==> config.mk <==
export PLATFORM = asap7
export DESIGN_NAME = multi_inverter_filt_flat
export DESIGN_NICKNAME = d
export VERILOG_FILES = /design/src/rtl/multi_inverter_filt_pkg.sv /design/src/rtl/multi_inverter_filt_if.sv /design/src/rtl/multi_inverter_filt_channel.sv /design/src/rtl/multi_inverter_filt.sv /design/src/flat_wrapper.sv
export SDC_FILE = /design/constraint.sdc
export NUM_CORES = 1
export LEC_CHECK = 0
export CORE_MARGIN = 1.5
export CORE_UTILIZATION = 60
export CORNER = BC
export CTS_CLUSTER_DIAMETER = 40
export DETAILED_ROUTE_END_ITERATION = 10
export DONT_BUFFER_PORTS = 1
export PLACE_DENSITY = 0.78
export SLEW_MARGIN = 20
export SYNTH_ARGS = -nofsm -noshare
export SYNTH_HDL_FRONTEND = slang
export SYNTH_SLANG_ARGS = --single-unit
==> constraint.sdc <==
# times in ps, capacitances in fF
create_clock -name clk -period 340 [get_ports clk]
set_clock_uncertainty 5 [all_clocks]
set_input_delay 34 -clock clk [delete_from_list [all_inputs] [get_ports clk]]
set_output_delay 34 -clock clk [all_outputs]
set_load 5 [all_outputs]
==> src/rtl/multi_inverter_filt_pkg.sv <==
// Shared defaults and sizing helper for the multi-channel filtered inverter.
package multi_inverter_filt_pkg;

  localparam int unsigned DEF_WIDTH       = 8;
  localparam int unsigned DEF_SYNC_STAGES = 2;
  localparam int unsigned DEF_FILT_CYCLES = 4;

  // Counter must hold FILT_CYCLES-1 and never wrap.
  function automatic int unsigned cnt_width(input int unsigned filt_cycles);
    return (filt_cycles < 1) ? 1 : $clog2(filt_cycles + 1);
  endfunction

endpackage

==> src/rtl/multi_inverter_filt_if.sv <==
// Channel bundle between the lab I/O side (master) and the filter block (slave).
interface multi_inverter_filt_if #(
  parameter int unsigned WIDTH = 8
);
  logic             en;
  logic [WIDTH-1:0] in;
  logic [WIDTH-1:0] pol_mask;
  logic [WIDTH-1:0] out;
  logic [WIDTH-1:0] chg;

  modport master (
    output en,
    output in,
    output pol_mask,
    input  out,
    input  chg
  );

  modport slave (
    input  en,
    input  in,
    input  pol_mask,
    output out,
    output chg
  );
endinterface

==> src/rtl/multi_inverter_filt_channel.sv <==
// One channel: input synchroniser followed by a consecutive-cycle debounce filter.
module multi_inverter_filt_channel
  import multi_inverter_filt_pkg::*;
#(
  parameter int unsigned SYNC_STAGES = DEF_SYNC_STAGES,
  parameter int unsigned FILT_CYCLES = DEF_FILT_CYCLES
) (
  input  logic clk,
  input  logic rst,
  input  logic en,
  input  logic din,
  output logic f
);

  localparam int unsigned CW = cnt_width(FILT_CYCLES);
  localparam logic [CW-1:0] CNT_LAST = CW'(FILT_CYCLES - 1);

  logic [SYNC_STAGES-1:0] sync_q;
  logic                   s;
  logic [CW-1:0]          cnt_q;
  logic                   f_q;

  // Synchroniser runs regardless of en so no stale level is held.
  always_ff @(posedge clk or posedge rst) begin
    if (rst) begin
      sync_q <= '0;
    end else begin
      sync_q <= {sync_q[SYNC_STAGES-2:0], din};
    end
  end

  assign s = sync_q[SYNC_STAGES-1];

  always_ff @(posedge clk or posedge rst) begin
    if (rst) begin
      cnt_q <= '0;
      f_q   <= 1'b0;
    end else if (en) begin
      if (s == f_q) begin
        cnt_q <= '0;
      end else if (cnt_q == CNT_LAST) begin
        f_q   <= s;
        cnt_q <= '0;
      end else begin
        cnt_q <= cnt_q + 1'b1;
      end
    end
  end

  assign f = f_q;

endmodule

==> src/rtl/multi_inverter_filt.sv <==
// WIDTH filtered channels with per-channel polarity, registered outputs and change strobes.
module multi_inverter_filt
  import multi_inverter_filt_pkg::*;
#(
  parameter int unsigned WIDTH       = DEF_WIDTH,
  parameter int unsigned SYNC_STAGES = DEF_SYNC_STAGES,
  parameter int unsigned FILT_CYCLES = DEF_FILT_CYCLES
) (
  input logic                  clk,
  input logic                  rst,
  multi_inverter_filt_if.slave bus
);

  logic [WIDTH-1:0] f;
  logic [WIDTH-1:0] f_prev_q;
  logic [WIDTH-1:0] out_q;
  logic [WIDTH-1:0] chg_q;

  for (genvar i = 0; i < WIDTH; i++) begin : g_ch
    multi_inverter_filt_channel #(
      .SYNC_STAGES (SYNC_STAGES),
      .FILT_CYCLES (FILT_CYCLES)
    ) u_ch (
      .clk (clk),
      .rst (rst),
      .en  (bus.en),
      .din (bus.in[i]),
      .f   (f[i])
    );
  end

  // f_prev_q tracks f one edge behind, so chg lines up with the out update.
  always_ff @(posedge clk or posedge rst) begin
    if (rst) begin
      f_prev_q <= '0;
      out_q    <= '0;
      chg_q    <= '0;
    end else begin
      f_prev_q <= f;
      out_q    <= f ^ bus.pol_mask;
      chg_q    <= f ^ f_prev_q;
    end
  end

  assign bus.out = out_q;
  assign bus.chg = chg_q;

endmodule

==> src/flat_wrapper.sv <==
// flat-port wrapper written by rule: the top's interface ports become plain ports
module multi_inverter_filt_flat import multi_inverter_filt_pkg::*;
#(
  parameter int unsigned WIDTH       = DEF_WIDTH,
  parameter int unsigned SYNC_STAGES = DEF_SYNC_STAGES,
  parameter int unsigned FILT_CYCLES = DEF_FILT_CYCLES
)
  (clk, rst, bus_en, bus_in, bus_pol_mask, bus_out, bus_chg);
  multi_inverter_filt_if #(.WIDTH(WIDTH)) bus_i ();
  input logic clk;
  input logic rst;
  input wire logic [$bits(bus_i.en)-1:0] bus_en;
  input wire logic [$bits(bus_i.in)-1:0] bus_in;
  input wire logic [$bits(bus_i.pol_mask)-1:0] bus_pol_mask;
  output wire logic [$bits(bus_i.out)-1:0] bus_out;
  output wire logic [$bits(bus_i.chg)-1:0] bus_chg;
  assign bus_i.en = bus_en;
  assign bus_i.in = bus_in;
  assign bus_i.pol_mask = bus_pol_mask;
  assign bus_out = bus_i.out;
  assign bus_chg = bus_i.chg;
  multi_inverter_filt #(.WIDTH(WIDTH), .SYNC_STAGES(SYNC_STAGES), .FILT_CYCLES(FILT_CYCLES)) u_core (.clk(clk), .rst(rst), .bus(bus_i));
endmodule
### Word level (Yosys, flattened, before mapping)

Cells that the tools add are included.

* register bits: 72
* word-level logic and storage cells: 85
* output and inout port bits: 16
* bits of input ports: 19

* reduce and logical (&&, ||, !) cells: 8
* multiplexer cells: 16
* equal/unequal tests: 16
* bitwise gates (word level): 10
* $add $sub $neg: 8

Operators with widths (number)
* 2-to-1 mux 3 bit: 16
* adder 3 x 1 -> 3 bit (second input constant): 8
* == test 3 x 2 -> 1 bit (second input constant): 8
* AND reduction 3 bit: 8
* bitwise XOR 8 bit: 2
* == test 1 bit: 8
* inverter 1 bit: 8

### Longest topological paths before layout

Gate-level depths: netlist of the first run.

* depth after elaboration: 3
* gate-level depth with buffers: 4
* depth with buffers taken out: 3

### Cells and area by module

From an unflattened synthesis of the first run, not the netlist that was laid out.

* cells, all modules: 274
* area total of the unflattened synthesis: 45.927 sq um

By module, submodules not included
* multi_inverter_filt_channel: area each 4.155 sq um, instances 8, seq. area each 2.274 sq um, cells an instance 27
* multi_inverter_filt: area each 12.685 sq um, instances 1, seq. area each 9.098 sq um, cells an instance 58

### Worst setup path after synthesis of the first run

OpenSTA, ideal clock, no wires.

* path kind: reg-to-reg
* start point: register u_core.g_ch[6].u_ch.f_q
* end point: register u_core.g_ch[6].u_ch.cnt_q[0]
* data required time: 319.8 ps
* setup time: 15.2 ps
* slack: 205.1 ps
* arrival: 114.7 ps
* buffers on the path: 0
* clock period less this slack: 134.9 ps
* cell stages (with the launch flop): 4
* path through: DFFASRHQNx1 XNOR2x2 OR3x1 OAI21x1

* longest elaborated chain between the ends: 2

Ends and longest elaborated chain
* from (decl): line multi_inverter_filt_channel.sv:21 `logic f_q;`
* from (signal assigned): line multi_inverter_filt_channel.sv:42 `f_q <= s;`
* == test 1 bit: line multi_inverter_filt_channel.sv:39 `if (s == f_q) begin`
* 2-to-1 mux 3 bit: line multi_inverter_filt_channel.sv:39
* to (signal assigned): line multi_inverter_filt_channel.sv:45 `cnt_q <= cnt_q + 1'b1;`
* to (decl): line multi_inverter_filt_channel.sv:20 `logic [CW-1:0] cnt_q;`

Every way passes these cells.
A chain may end at the register's enable or synchronous reset.

### Worst setup path in the final report of the first run

* start point: register u_core.chg_q[5], in the netlist u_core.bus.chg[5]
* end point: output bus_chg[5]

RTL lines
* from (decl): line multi_inverter_filt.sv:17 `logic [WIDTH-1:0] chg_q;`
* from (signal assigned): line multi_inverter_filt.sv:41 `chg_q <= f ^ f_prev_q;`
* to (decl): line flat_wrapper.sv:16 `output wire logic [$bits(bus_i.chg)-1:0] bus_chg;`

No word-level cell between the ends.

==> reports/qor.txt, run 1 <==
Setup crit start = u_core.bus.chg[5]
synth unique cells = 18
Antenna Cells = 0
Warnings, synthesis = 1
CP startpoint kind = flip-flop
H-tree levels = 3
worst hold start = bus_in[3]
wl on M2 = 213 um
largest net degree at the start of global routing = 73
Setup-failing EPs final = 0
hold path cells = 3
PortBufs = 0
Leakage = 21.64 nW
Final min period = 147.0 ps
period utilization = 43.22%
wire length on M4 = 55 um
Synth Instances = 249
largest cells by area after synthesis = DFFASRHQNx1 62%, INVx1 4.8%, XNOR2x2 4.4%, AOI21x1 4.2%, OAI21x1 4.2%
max_slew headroom = 23.51%
Num CTS Buffers = 9
Cell Area, Synth = 44.22 um2
Worst-path clk slew = 24 ps
initial DRC count = 81
RSZ-0062 raised after global routing = false
Stages on worst setup path = 1
GRT Util Overall = 5.934%
slew of the pin with the lowest slew margin = 244.8 ps
clk sinks = 72
multi-input logic area = 13.71 um2
M3 routed WL = 320 um
Top Family by Delay on Critical Path = flip-flops
Reg area = 27.29 um2
Initial Utilization = 61.92%
gp weighted congestion = 0.4992
Crit path required time = 301 ps
Hold Path End = u_core.g_ch[3].u_ch.sync_q[0]
Max stage delay on crit path = 43 ps
Slew Limit Fails = 0
first-pass GRT wire length = 1037 um
FMAX = 6805 MHz
Post-Place Worst Slack = 201.1 ps
TritonRoute pass-1 iters = 2
fin worst setup slack = 193.1 ps
worst setup path class = flip-flop to output pin
syn avg cell area = 0.1776 um2
worst vdd ir = 0.004365 V
DP Wirelength = 403.9 um
Seq cells post-synth = 72
via count = 2513
share of cells above drive strength 1 = 25.61%
worst path bufs/invs = 1
DIE AREA = 134.2 um2
reg2reg setup slack = 196 ps
drt wl/cell = 1.434 um
area delta synth->final = 19.29%
CP Cell Sequence = INVx1
Worst Path Arrival = 108 ps
Placed Cells = 376
non-filler cells, final = 433
Final #Nets = 388
fill cell count = 353
Yosys top cell area share = 61.72%
Final Hold Vio Count = 0
CTS tree = done
Boundary Pins = 35
design area = 52.75 um2
Avg Vias per Cell = 5.804
row count = 31
worst-path maximum fanout = 1
vias in the first global route = 2361
global route overflow = 0
CP max stage cell = DFFASRHQNx1
Hold WC Path Type = input port to flip-flop
Setup TNS Final = 0 ps
Critical R2R Capture = u_core.g_ch[3].u_ch.cnt_q[0]
area leader, netlist = DFFASRHQNx1
Worst R2R Path Depth = 3
RR Startpoint = u_core.g_ch[3].u_ch.f
final wirelength = 621 um
PD cells = 20780 nW/um2
Routed Antenna Nets = 0
crit end category = output pin
DRC = 0
clock insertion delay at the later pin of the skew report = 45 ps
post-CTS sizing = 0
clock buffer depth = 2
max_cap viols = 0
Core Footprint = 71.41 um2
Die Span Y = 11.58 um
Placed Area = 48.19 um2
post-synthesis sequential area ratio = 61.72%
Clock Tree Root = BUFx2
status = finished, final reports clean
die width = 11.58 um
[kinds of logic after synthesis]
family / count (synthesis) / synth area share [%]
AO/OA/AOI/OAI: 48 / 12.13
other: 1 / 0.09891
buffers and inverters: 56 / 7.188
AND/OR/NAND/NOR: 48 / 10.02
flip-flops: 72 / 61.72
XOR/XNOR: 24 / 8.836
[sequential cells by signal, summed over array words and instances (netlist names)]
name	flops
u_core.bus.out	8
u_core.f_prev_q	8
u_core.g_ch.u_ch.cnt_q	24
u_core.g_ch.u_ch.f	8
u_core.bus.chg	8
u_core.g_ch.u_ch.sync_q	16
[synth_stat cells, drive strengths merged]
library cell,instances
DFFASRHQN,72
OA21,16
NOR2,16
TIEHI,1
AND4,8
AND3,8
AOI21,16
OR4,8
XNOR2,16
OAI21,16
XOR2,8
OR3,8
INV,50
BUF,6
[how the worst max path moves through the flow]
stage | to
finish | bus_chg[5]
global route | bus_chg[5]
CTS | bus_chg[5]
detailed placement | u_core.g_ch[5].u_ch.cnt_q[0]
global placement | u_core.g_ch[6].u_ch.cnt_q[0]
floorplan | u_core.bus.chg[0]
[metrics by stage]
| stage | hold slack, ps | util, % | power, W |
|---|---|---|---|
| after global routing | 2.196 | 73.87 | 0.001131 |
| after global placement | 19.08 | 67.48 | 0.0008794 |
| final | 4.438 | 73.87 | 0.001096 |
| after CTS | 3.230 | 73.87 | 0.001099 |
| after floorplan | 19.03 | - | 0.0008659 |
| after detailed placement | 19.09 | 67.48 | 0.0008876 |
[report_power, final]
group / switching (W) / internal (W) / total (W)
Clock: 0.0000982 / 0.0000877 / 0.000186
Combinational: 0.000185 / 0.000188 / 0.000374
Sequential: 0.000109 / 0.000427 / 0.000536
[layer usage]
| layer | up-vias | part of all wire [%] | track usage [%] |
|---|---|---|---|
| M4 | 31 | 8.9 | 2.009 |
| M1 | 949 | - | - |
| M5 | 0 | 5.2 | 2.897 |
| M2 | 1412 | 34 | 12.32 |
| M3 | 121 | 52 | 11.99 |
| M7 | - | 0 | 0 |
| M6 | 0 | 0 | 0 |
[cells in the final DEF, fill, tap and decap left out, types with 4 or more instances in the layout]
cell / netlist / final
BUFx2: 2 / 53
AOI21x1: 16 / 16
DFFASRHQNx1: 72 / 72
XNOR2x1: 4 / 4
TIEHIx1: 1 / 72
XNOR2x2: 12 / 12
OAI21x1: 16 / 16
OR3x1: 8 / 8
NOR2x1: 16 / 16
BUFx8: 0 / 4
AND3x1: 8 / 8
INVx1: 49 / 48
XOR2x2: 8 / 8
OR4x1: 8 / 8
OA21x2: 16 / 16
AND4x1: 8 / 8
[area by class of cell]
class                           count  share of cell area (%)
Tie cell                           72                   5.970
Clock buffer                       13                   2.570
Sequential cell                    72                   51.74
Multi-Input combinational cell    120                   25.98
Tap cell                           62                   3.427
Timing Repair Buffer               44                   6.081
Inverter                           50                   4.229
[timing repair]
| item | 4_1_cts | 5_1_grt |
|---|---|---|
| setup buffers | 0 | 0 |
| hold buffers | 44 | 0 |
| hold endpoints to repair | 41 | 0 |
No activity file was read; power rests on OpenSTA's default activity.
==> run 2, diff against run 1 <==
--- a/config.mk
+++ b/config.mk
@@ -5,6 +5,7 @@
 export SDC_FILE = /design/constraint.sdc
 export NUM_CORES = 1
 export LEC_CHECK = 0
+export ABC_AREA = 1
 export CORE_MARGIN = 1.5
 export CORE_UTILIZATION = 60
 export CORNER = BC
==> constraint.sdc (replaced) <==
# times in ps, capacitances in fF
create_clock -name clk -period 140 [get_ports clk]
set_clock_uncertainty 5 [all_clocks]
set_input_delay 14 -clock clk [delete_from_list [all_inputs] [get_ports clk]]
set_output_delay 14 -clock clk [all_outputs]
set_load 5 [all_outputs]
==> reports/qor.txt, run 2 <==
part of the power in registers = 40.8%
clock insertion delay at the later pin of the skew report = 46 ps
via count = 2632
Core Util, Final = 80.50%
Antenna Cells = 0
Final Hold Vio Count = 0
Setup TNS Final = 0 ps
max_cap viols = 0
design area = 58.22 um2
Post-synth top cells = 72 x DFFASRHQNx1, 52 x INVx1, 26 x NAND2x1, 20 x AOI21x1, 18 x XOR2x2
synth unique cells = 18
worst-path maximum fanout = 31
Synth Instances = 256
H-tree levels = 3
max_slew headroom = 56.12%
Crit path required time = 164 ps
commonest cells after routing, fill and taps aside = 86 x BUFx2, 72 x DFFASRHQNx1, 72 x TIEHIx1
largest net degree at the start of global routing = 44
drt wl/cell = 1.327 um
Synth async-reset ratio = 100.0%
Warnings, synthesis = 1
P_sw = 0.001115 W
post-CTS sizing = 0
most common cell after layout, fill and taps aside = BUFx2
Combinational Power Share = 43.8%
worst vdd ir = 0.01113 V
Seq cells post-synth = 72
Placed Area = 51.10 um2
Setup Buffers After CTS = 0
share of total power in the clock network = 15.4%
clk sinks = 72
period utilization = 95.51%
Yosys top cell area share = 60.64%
Net Sw Frac = 36.37%
Routed Antenna Nets = 0
CTS tree = done
Most used DFF post-synth = DFFASRHQNx1
slew of the pin with the lowest slew margin = 140.4 ps
crit end category = flip-flop
number of flip-flops in the largest register = 24
die width = 11.66 um
PortBufs = 0
GRT Util Overall = 6.639%
Num CTS Buffers = 9
first-pass GRT wire length = 1173 um
RSZ-0062 raised after global routing = false
Final min period = 133.7 ps
reg2reg setup slack = 18 ps
top-count cell post-synth = DFFASRHQNx1
status = finished, final reports clean
final wirelength = 657 um
Top Registers = u_core.g_ch.u_ch.cnt_q (24), u_core.g_ch.u_ch.sync_q (16)
area leader, netlist = DFFASRHQNx1
FMAX = 7479 MHz
clock buffer depth = 2
Internal = 0.001951 W
Initial Utilization = 62.24%
share of cells above drive strength 1 = 36.49%
Core Footprint = 72.32 um2
Leakage = 26.22 nW
PD cells = 52680 nW/um2
Die Span Y = 11.66 um
Slew Limit Fails = 0
syn avg cell area = 0.1758 um2
DIE AREA = 136.0 um2
Cell Area, Synth = 45.01 um2
Final #Nets = 447
Avg Vias per Cell = 5.317
area delta synth->final = 29.35%
Biggest register = u_core.g_ch.u_ch.cnt_q
Hold WC Path Type = input port to async pin
Boundary Pins = 35
post-synthesis sequential area ratio = 60.64%
Clock Tree Root = BUFx2
Setup-failing EPs final = 0
RR Startpoint = u_core.g_ch[7].u_ch.f
Worst-path clk slew = 29 ps
worst setup path class = input port to flip-flop
Worst R2R Path Depth = 3
vias in the first global route = 2673
CP startpoint kind = input port
row count = 31
DP Wirelength = 426.9 um
global route overflow = 0
gp weighted congestion = 0.5507
TritonRoute pass-1 iters = 4
Worst Path Arrival = 158 ps
Critical R2R Capture = u_core.bus.out[7]
largest cells by area after synthesis = DFFASRHQNx1 61%, XOR2x2 6.4%, AOI21x1 5.2%, INVx1 5.1%, NAND2x1 5.1%
initial DRC count = 111
DRC = 0
## run 2: worst max-delay path: stages
cell and delay (ps):
BUFx2 50, INVx1 19, BUFx3 28, OA21x2 21
AOI21x1 9
## run 2: how the worst max path moves through the flow
stage                     cells after the start                      endpoint                         start
after CTS                                     1                    bus_chg[1]             u_core.bus.chg[1]
after floorplan                               3  u_core.g_ch[0].u_ch.cnt_q[2]         u_core.g_ch[0].u_ch.f
after detailed placement                      3         u_core.g_ch[7].u_ch.f  u_core.g_ch[7].u_ch.cnt_q[0]
after global routing                          1                    bus_out[0]             u_core.bus.out[0]
after global placement                        3  u_core.g_ch[3].u_ch.cnt_q[1]         u_core.g_ch[3].u_ch.f
final                                         5  u_core.g_ch[0].u_ch.cnt_q[1]                        bus_en
## run 2: power by group through the flow
| stage | logic [W] | registers (W) | clock network [W] |
|---|---|---|---|
| 2_1_floorplan | 0.000986 | 0.00133 | 0 |
| 3_3_place_gp | 0.00122 | 0.00127 | 0 |
| 4_1_cts | 0.00134 | 0.00125 | 0.000478 |
| 3_5_place_dp | 0.00123 | 0.00127 | 0 |
| 6_report | 0.00134 | 0.00125 | 0.000474 |
| 5_1_grt | 0.00140 | 0.00127 | 0.000500 |
## run 2: cell families (layout without fill, tap and decap cells)
logic type	count (synthesis)	in the layout	synth area share, %
AO/OA/AOI/OAI	40	40	9.589
XOR/XNOR	28	28	9.977
AND/OR/NAND/NOR	58	58	13.48
flip-flops	72	72	60.64
buffers and inverters	57	163	6.220
other	1	72	0.09718
## run 2: timing repair
item / 4_1_cts / 5_1_grt
endpoints found under the hold margin: 120 / 1
hold buffers: 76 / 1
endpoints found under the setup margin: 0 / 0
## run 2: metrics by stage
stage | worst slack (ps) | hold slack (ps) | power, W | cells
5_1_grt | 3.802 | 3.599 | 0.003168 | 495
3_3_place_gp | 26.88 | -0.9181 | 0.002487 | 402
2_1_floorplan | 16.84 | -0.9718 | 0.002318 | 327
3_5_place_dp | 25.06 | -0.9139 | 0.002508 | 402
4_1_cts | 9.945 | 0.3225 | 0.003067 | 494
6_report | 6.287 | 3.363 | 0.003067 | 495
## run 2: layout make-up
class                           instances  area, um2
Sequential cell                        72      27.29
Timing Repair Buffer                   95      7.305
Inverter                               52      2.289
Clock inverter                          4     0.3208
Clock buffer                           12      1.181
Fill cell                             339      14.10
Tie cell                               72      3.149
Tap cell                               62      1.808
Multi-Input combinational cell        126      14.87
## run 2: metal layers
layer | wire length [um] | GRT usage, % | share of wire (%)
M3 | 345 | 13.78 | 53
M6 | 0 | 0 | 0
M2 | 225 | 13.75 | 34
M7 | 0 | 0 | 0
M4 | 64 | 2.968 | 9.7
M5 | 22 | 2.001 | 3.3
==> run 3, diff against run 2 <==
--- a/config.mk
+++ b/config.mk
@@ -6,13 +6,12 @@
 export NUM_CORES = 1
 export LEC_CHECK = 0
 export ABC_AREA = 1
-export CORE_MARGIN = 1.5
 export CORE_UTILIZATION = 60
 export CORNER = BC
 export CTS_CLUSTER_DIAMETER = 40
 export DETAILED_ROUTE_END_ITERATION = 10
 export DONT_BUFFER_PORTS = 1
-export PLACE_DENSITY = 0.78
+export PLACE_DENSITY = 0.87
 export SLEW_MARGIN = 20
 export SYNTH_ARGS = -nofsm -noshare
 export SYNTH_HDL_FRONTEND = slang
==> reports/qor.txt, run 3 (synthesis results as in run 2) <==
FMAX = 7040 MHz
DRC = 0
initial DRC count = 54
Final Hold Vio Count = 20
clock buffer depth = 2
Clock Tree Root = BUFx2
Combinational Power Share = 44.9%
via count = 3002
worst path bufs/invs = 2
Routed Antenna Nets = 0
CP Cell Sequence = XOR2x2, NAND2x1, BUFx2, AOI21x1, BUFx2
GRT M3 Usage = 20.74%
H-tree levels = 3
Top Family by Delay on Critical Path = flip-flops
worst hold start = bus_en
gp weighted congestion = 0.5347
area delta synth->final = 36.41%
Final Power = 0.003237 W
Slew Limit Fails = 0
Biggest register = u_core.g_ch.u_ch.cnt_q
clock insertion delay at the later pin of the skew report = 46 ps
Boundary Pins = 35
worst-path maximum fanout = 2
Worst-path clk slew = 24 ps
Initial Utilization = 62.63%
multi-input logic area = 14.87 um2
failing checks = negative hold slack, negative setup slack
Placed Cells = 403
commonest cells after routing, fill and taps aside = 125 x BUFx2, 72 x DFFASRHQNx1, 72 x TIEHIx1
row count = 31
Num CTS Buffers = 9
crit end category = flip-flop
Final min period = 142.0 ps
worst vdd ir = 0.01292 V
status = complete, but fails checks
Final #Nets = 487
Leakage = 29.24 nW
Max stage delay on crit path = 48 ps
Setup crit start = u_core.g_ch[2].u_ch.f
Core Util, Final = 85.43%
CP startpoint kind = flip-flop
first-pass GRT wire length = 1299 um
GRT M4 Usage = 2.524%
cell mode on critical path = BUFx2
TritonRoute pass-1 iters = 3
DP Wirelength = 461.3 um
Placed Area = 51.25 um2
period utilization = 101.5%
RSZ-0062 raised after global routing = true
PortBufs = 0
max_cap viols = 0
RR Startpoint = u_core.g_ch[2].u_ch.f
clk sinks = 72
worst setup path class = flip-flop to flip-flop
global route hottest layer = M3
part of the power in registers = 38.9%
drt wl/cell = 1.553 um
Crit path required time = 167 ps
vias in the first global route = 2854
global route overflow = 0
Internal = 0.002084 W
design area = 61.40 um2
share of cells above drive strength 1 = 41.86%
Hold WC Path Type = input port to flip-flop
final wirelength = 831 um
fill cell count = 248
Setup-failing EPs final = 1
CP max stage cell = DFFASRHQNx1
Avg Vias per Cell = 5.611
Die Span Y = 10.66 um
Reg area = 27.29 um2
P_sw = 0.001152 W
Net Sw Frac = 35.60%
slew of the pin with the lowest slew margin = 48.64 ps
largest net degree at the start of global routing = 32
most common cell after layout, fill and taps aside = BUFx2
Core Footprint = 71.86 um2
max_slew headroom = 84.80%
DIE AREA = 113.7 um2
CTS tree = done
number of flip-flops in the largest register = 24
Antenna Cells = 0
M2 GRT Util = 17.64%
hold_ws = -43.34 ps
share of total power in the clock network = 16.2%
Worst Path Arrival = 169 ps
die width = 10.66 um
PD cells = 52720 nW/um2
Post-Place Worst Slack = 24.51 ps
fin worst setup slack = -2.039 ps
GRT Util Overall = 9.174%
Top Registers = u_core.g_ch.u_ch.cnt_q (24), u_core.g_ch.u_ch.sync_q (16)
non-filler cells, final = 535
[run 3: changes by cell type in the layout (fill, tap and decap cells not counted)]
cell | previous run | this run
BUFx12 | 0 | 3
BUFx3 | 16 | 19
INVx4 | 2 | 0
BUFx6f | 2 | 3
BUFx2 | 86 | 125
INVx3 | 2 | 1
BUFx8 | 3 | 0
[run 3: routing by layer]
| metal | wire length (um) | vias up |
|---|---|---|
| M7 | 0 | - |
| M6 | 0 | 0 |
| M5 | 32 | 0 |
| M4 | 78 | 36 |
| M3 | 464 | 208 |
| M2 | 255 | 1645 |
| M1 | - | 1113 |
[run 3: through the flow]
step | hold WS (ps) | setup TNS (ps)
2_1_floorplan | -0.9718 | 0
6_report | -43.34 | -2.039
5_1_grt | -46.01 | -3.977
4_1_cts | -42.97 | 0
3_3_place_gp | -0.9302 | 0
3_5_place_dp | -0.9272 | 0
[run 3: power by group through the flow]
| stage | Clock [W] | Combinational, W | Sequential (W) |
|---|---|---|---|
| finish | 0.000524 | 0.00145 | 0.00126 |
| global route | 0.000550 | 0.00151 | 0.00127 |
| CTS | 0.000521 | 0.00141 | 0.00125 |
| detailed placement | 0 | 0.00124 | 0.00128 |
| global placement | 0 | 0.00121 | 0.00127 |
| floorplan | 0 | 0.000986 | 0.00133 |
[run 3: final cells by class]
cell class	instances	share of cell area (%)
inverter	52	3.728
clock buffer	15	2.565
sequential	72	44.46
multi-input combinational	126	24.22
timing repair buffer	135	16.84
clock inverter	1	0.1187
tie	72	5.129
tap	62	2.945
[run 3: timing repair]
item / in CTS / in global routing
endpoints found under the hold margin: 120 / 31
gates resized for setup: 0 / 0
hold buffers: 101 / 13
setup buffers: 0 / 3
endpoints found under the setup margin: 0 / 3
[run 3: path summary, 6_finish.rpt]
path | end | slack [ps] | depth (start not counted)
max | u_core.g_ch[2].u_ch.cnt_q[0] | -2 | 5
min | u_core.g_ch[1].u_ch.cnt_q[2] | -43 | 1
max reg2reg | u_core.g_ch[2].u_ch.cnt_q[0] | -2 | 5
min reg2reg | u_core.g_ch[3].u_ch.sync_q[1] | 23 | 1
max in group asynchronous | u_core.g_ch[6].u_ch.f | 99 | 5
min in group asynchronous | u_core.g_ch[4].u_ch.sync_q[1] | 2 | 5
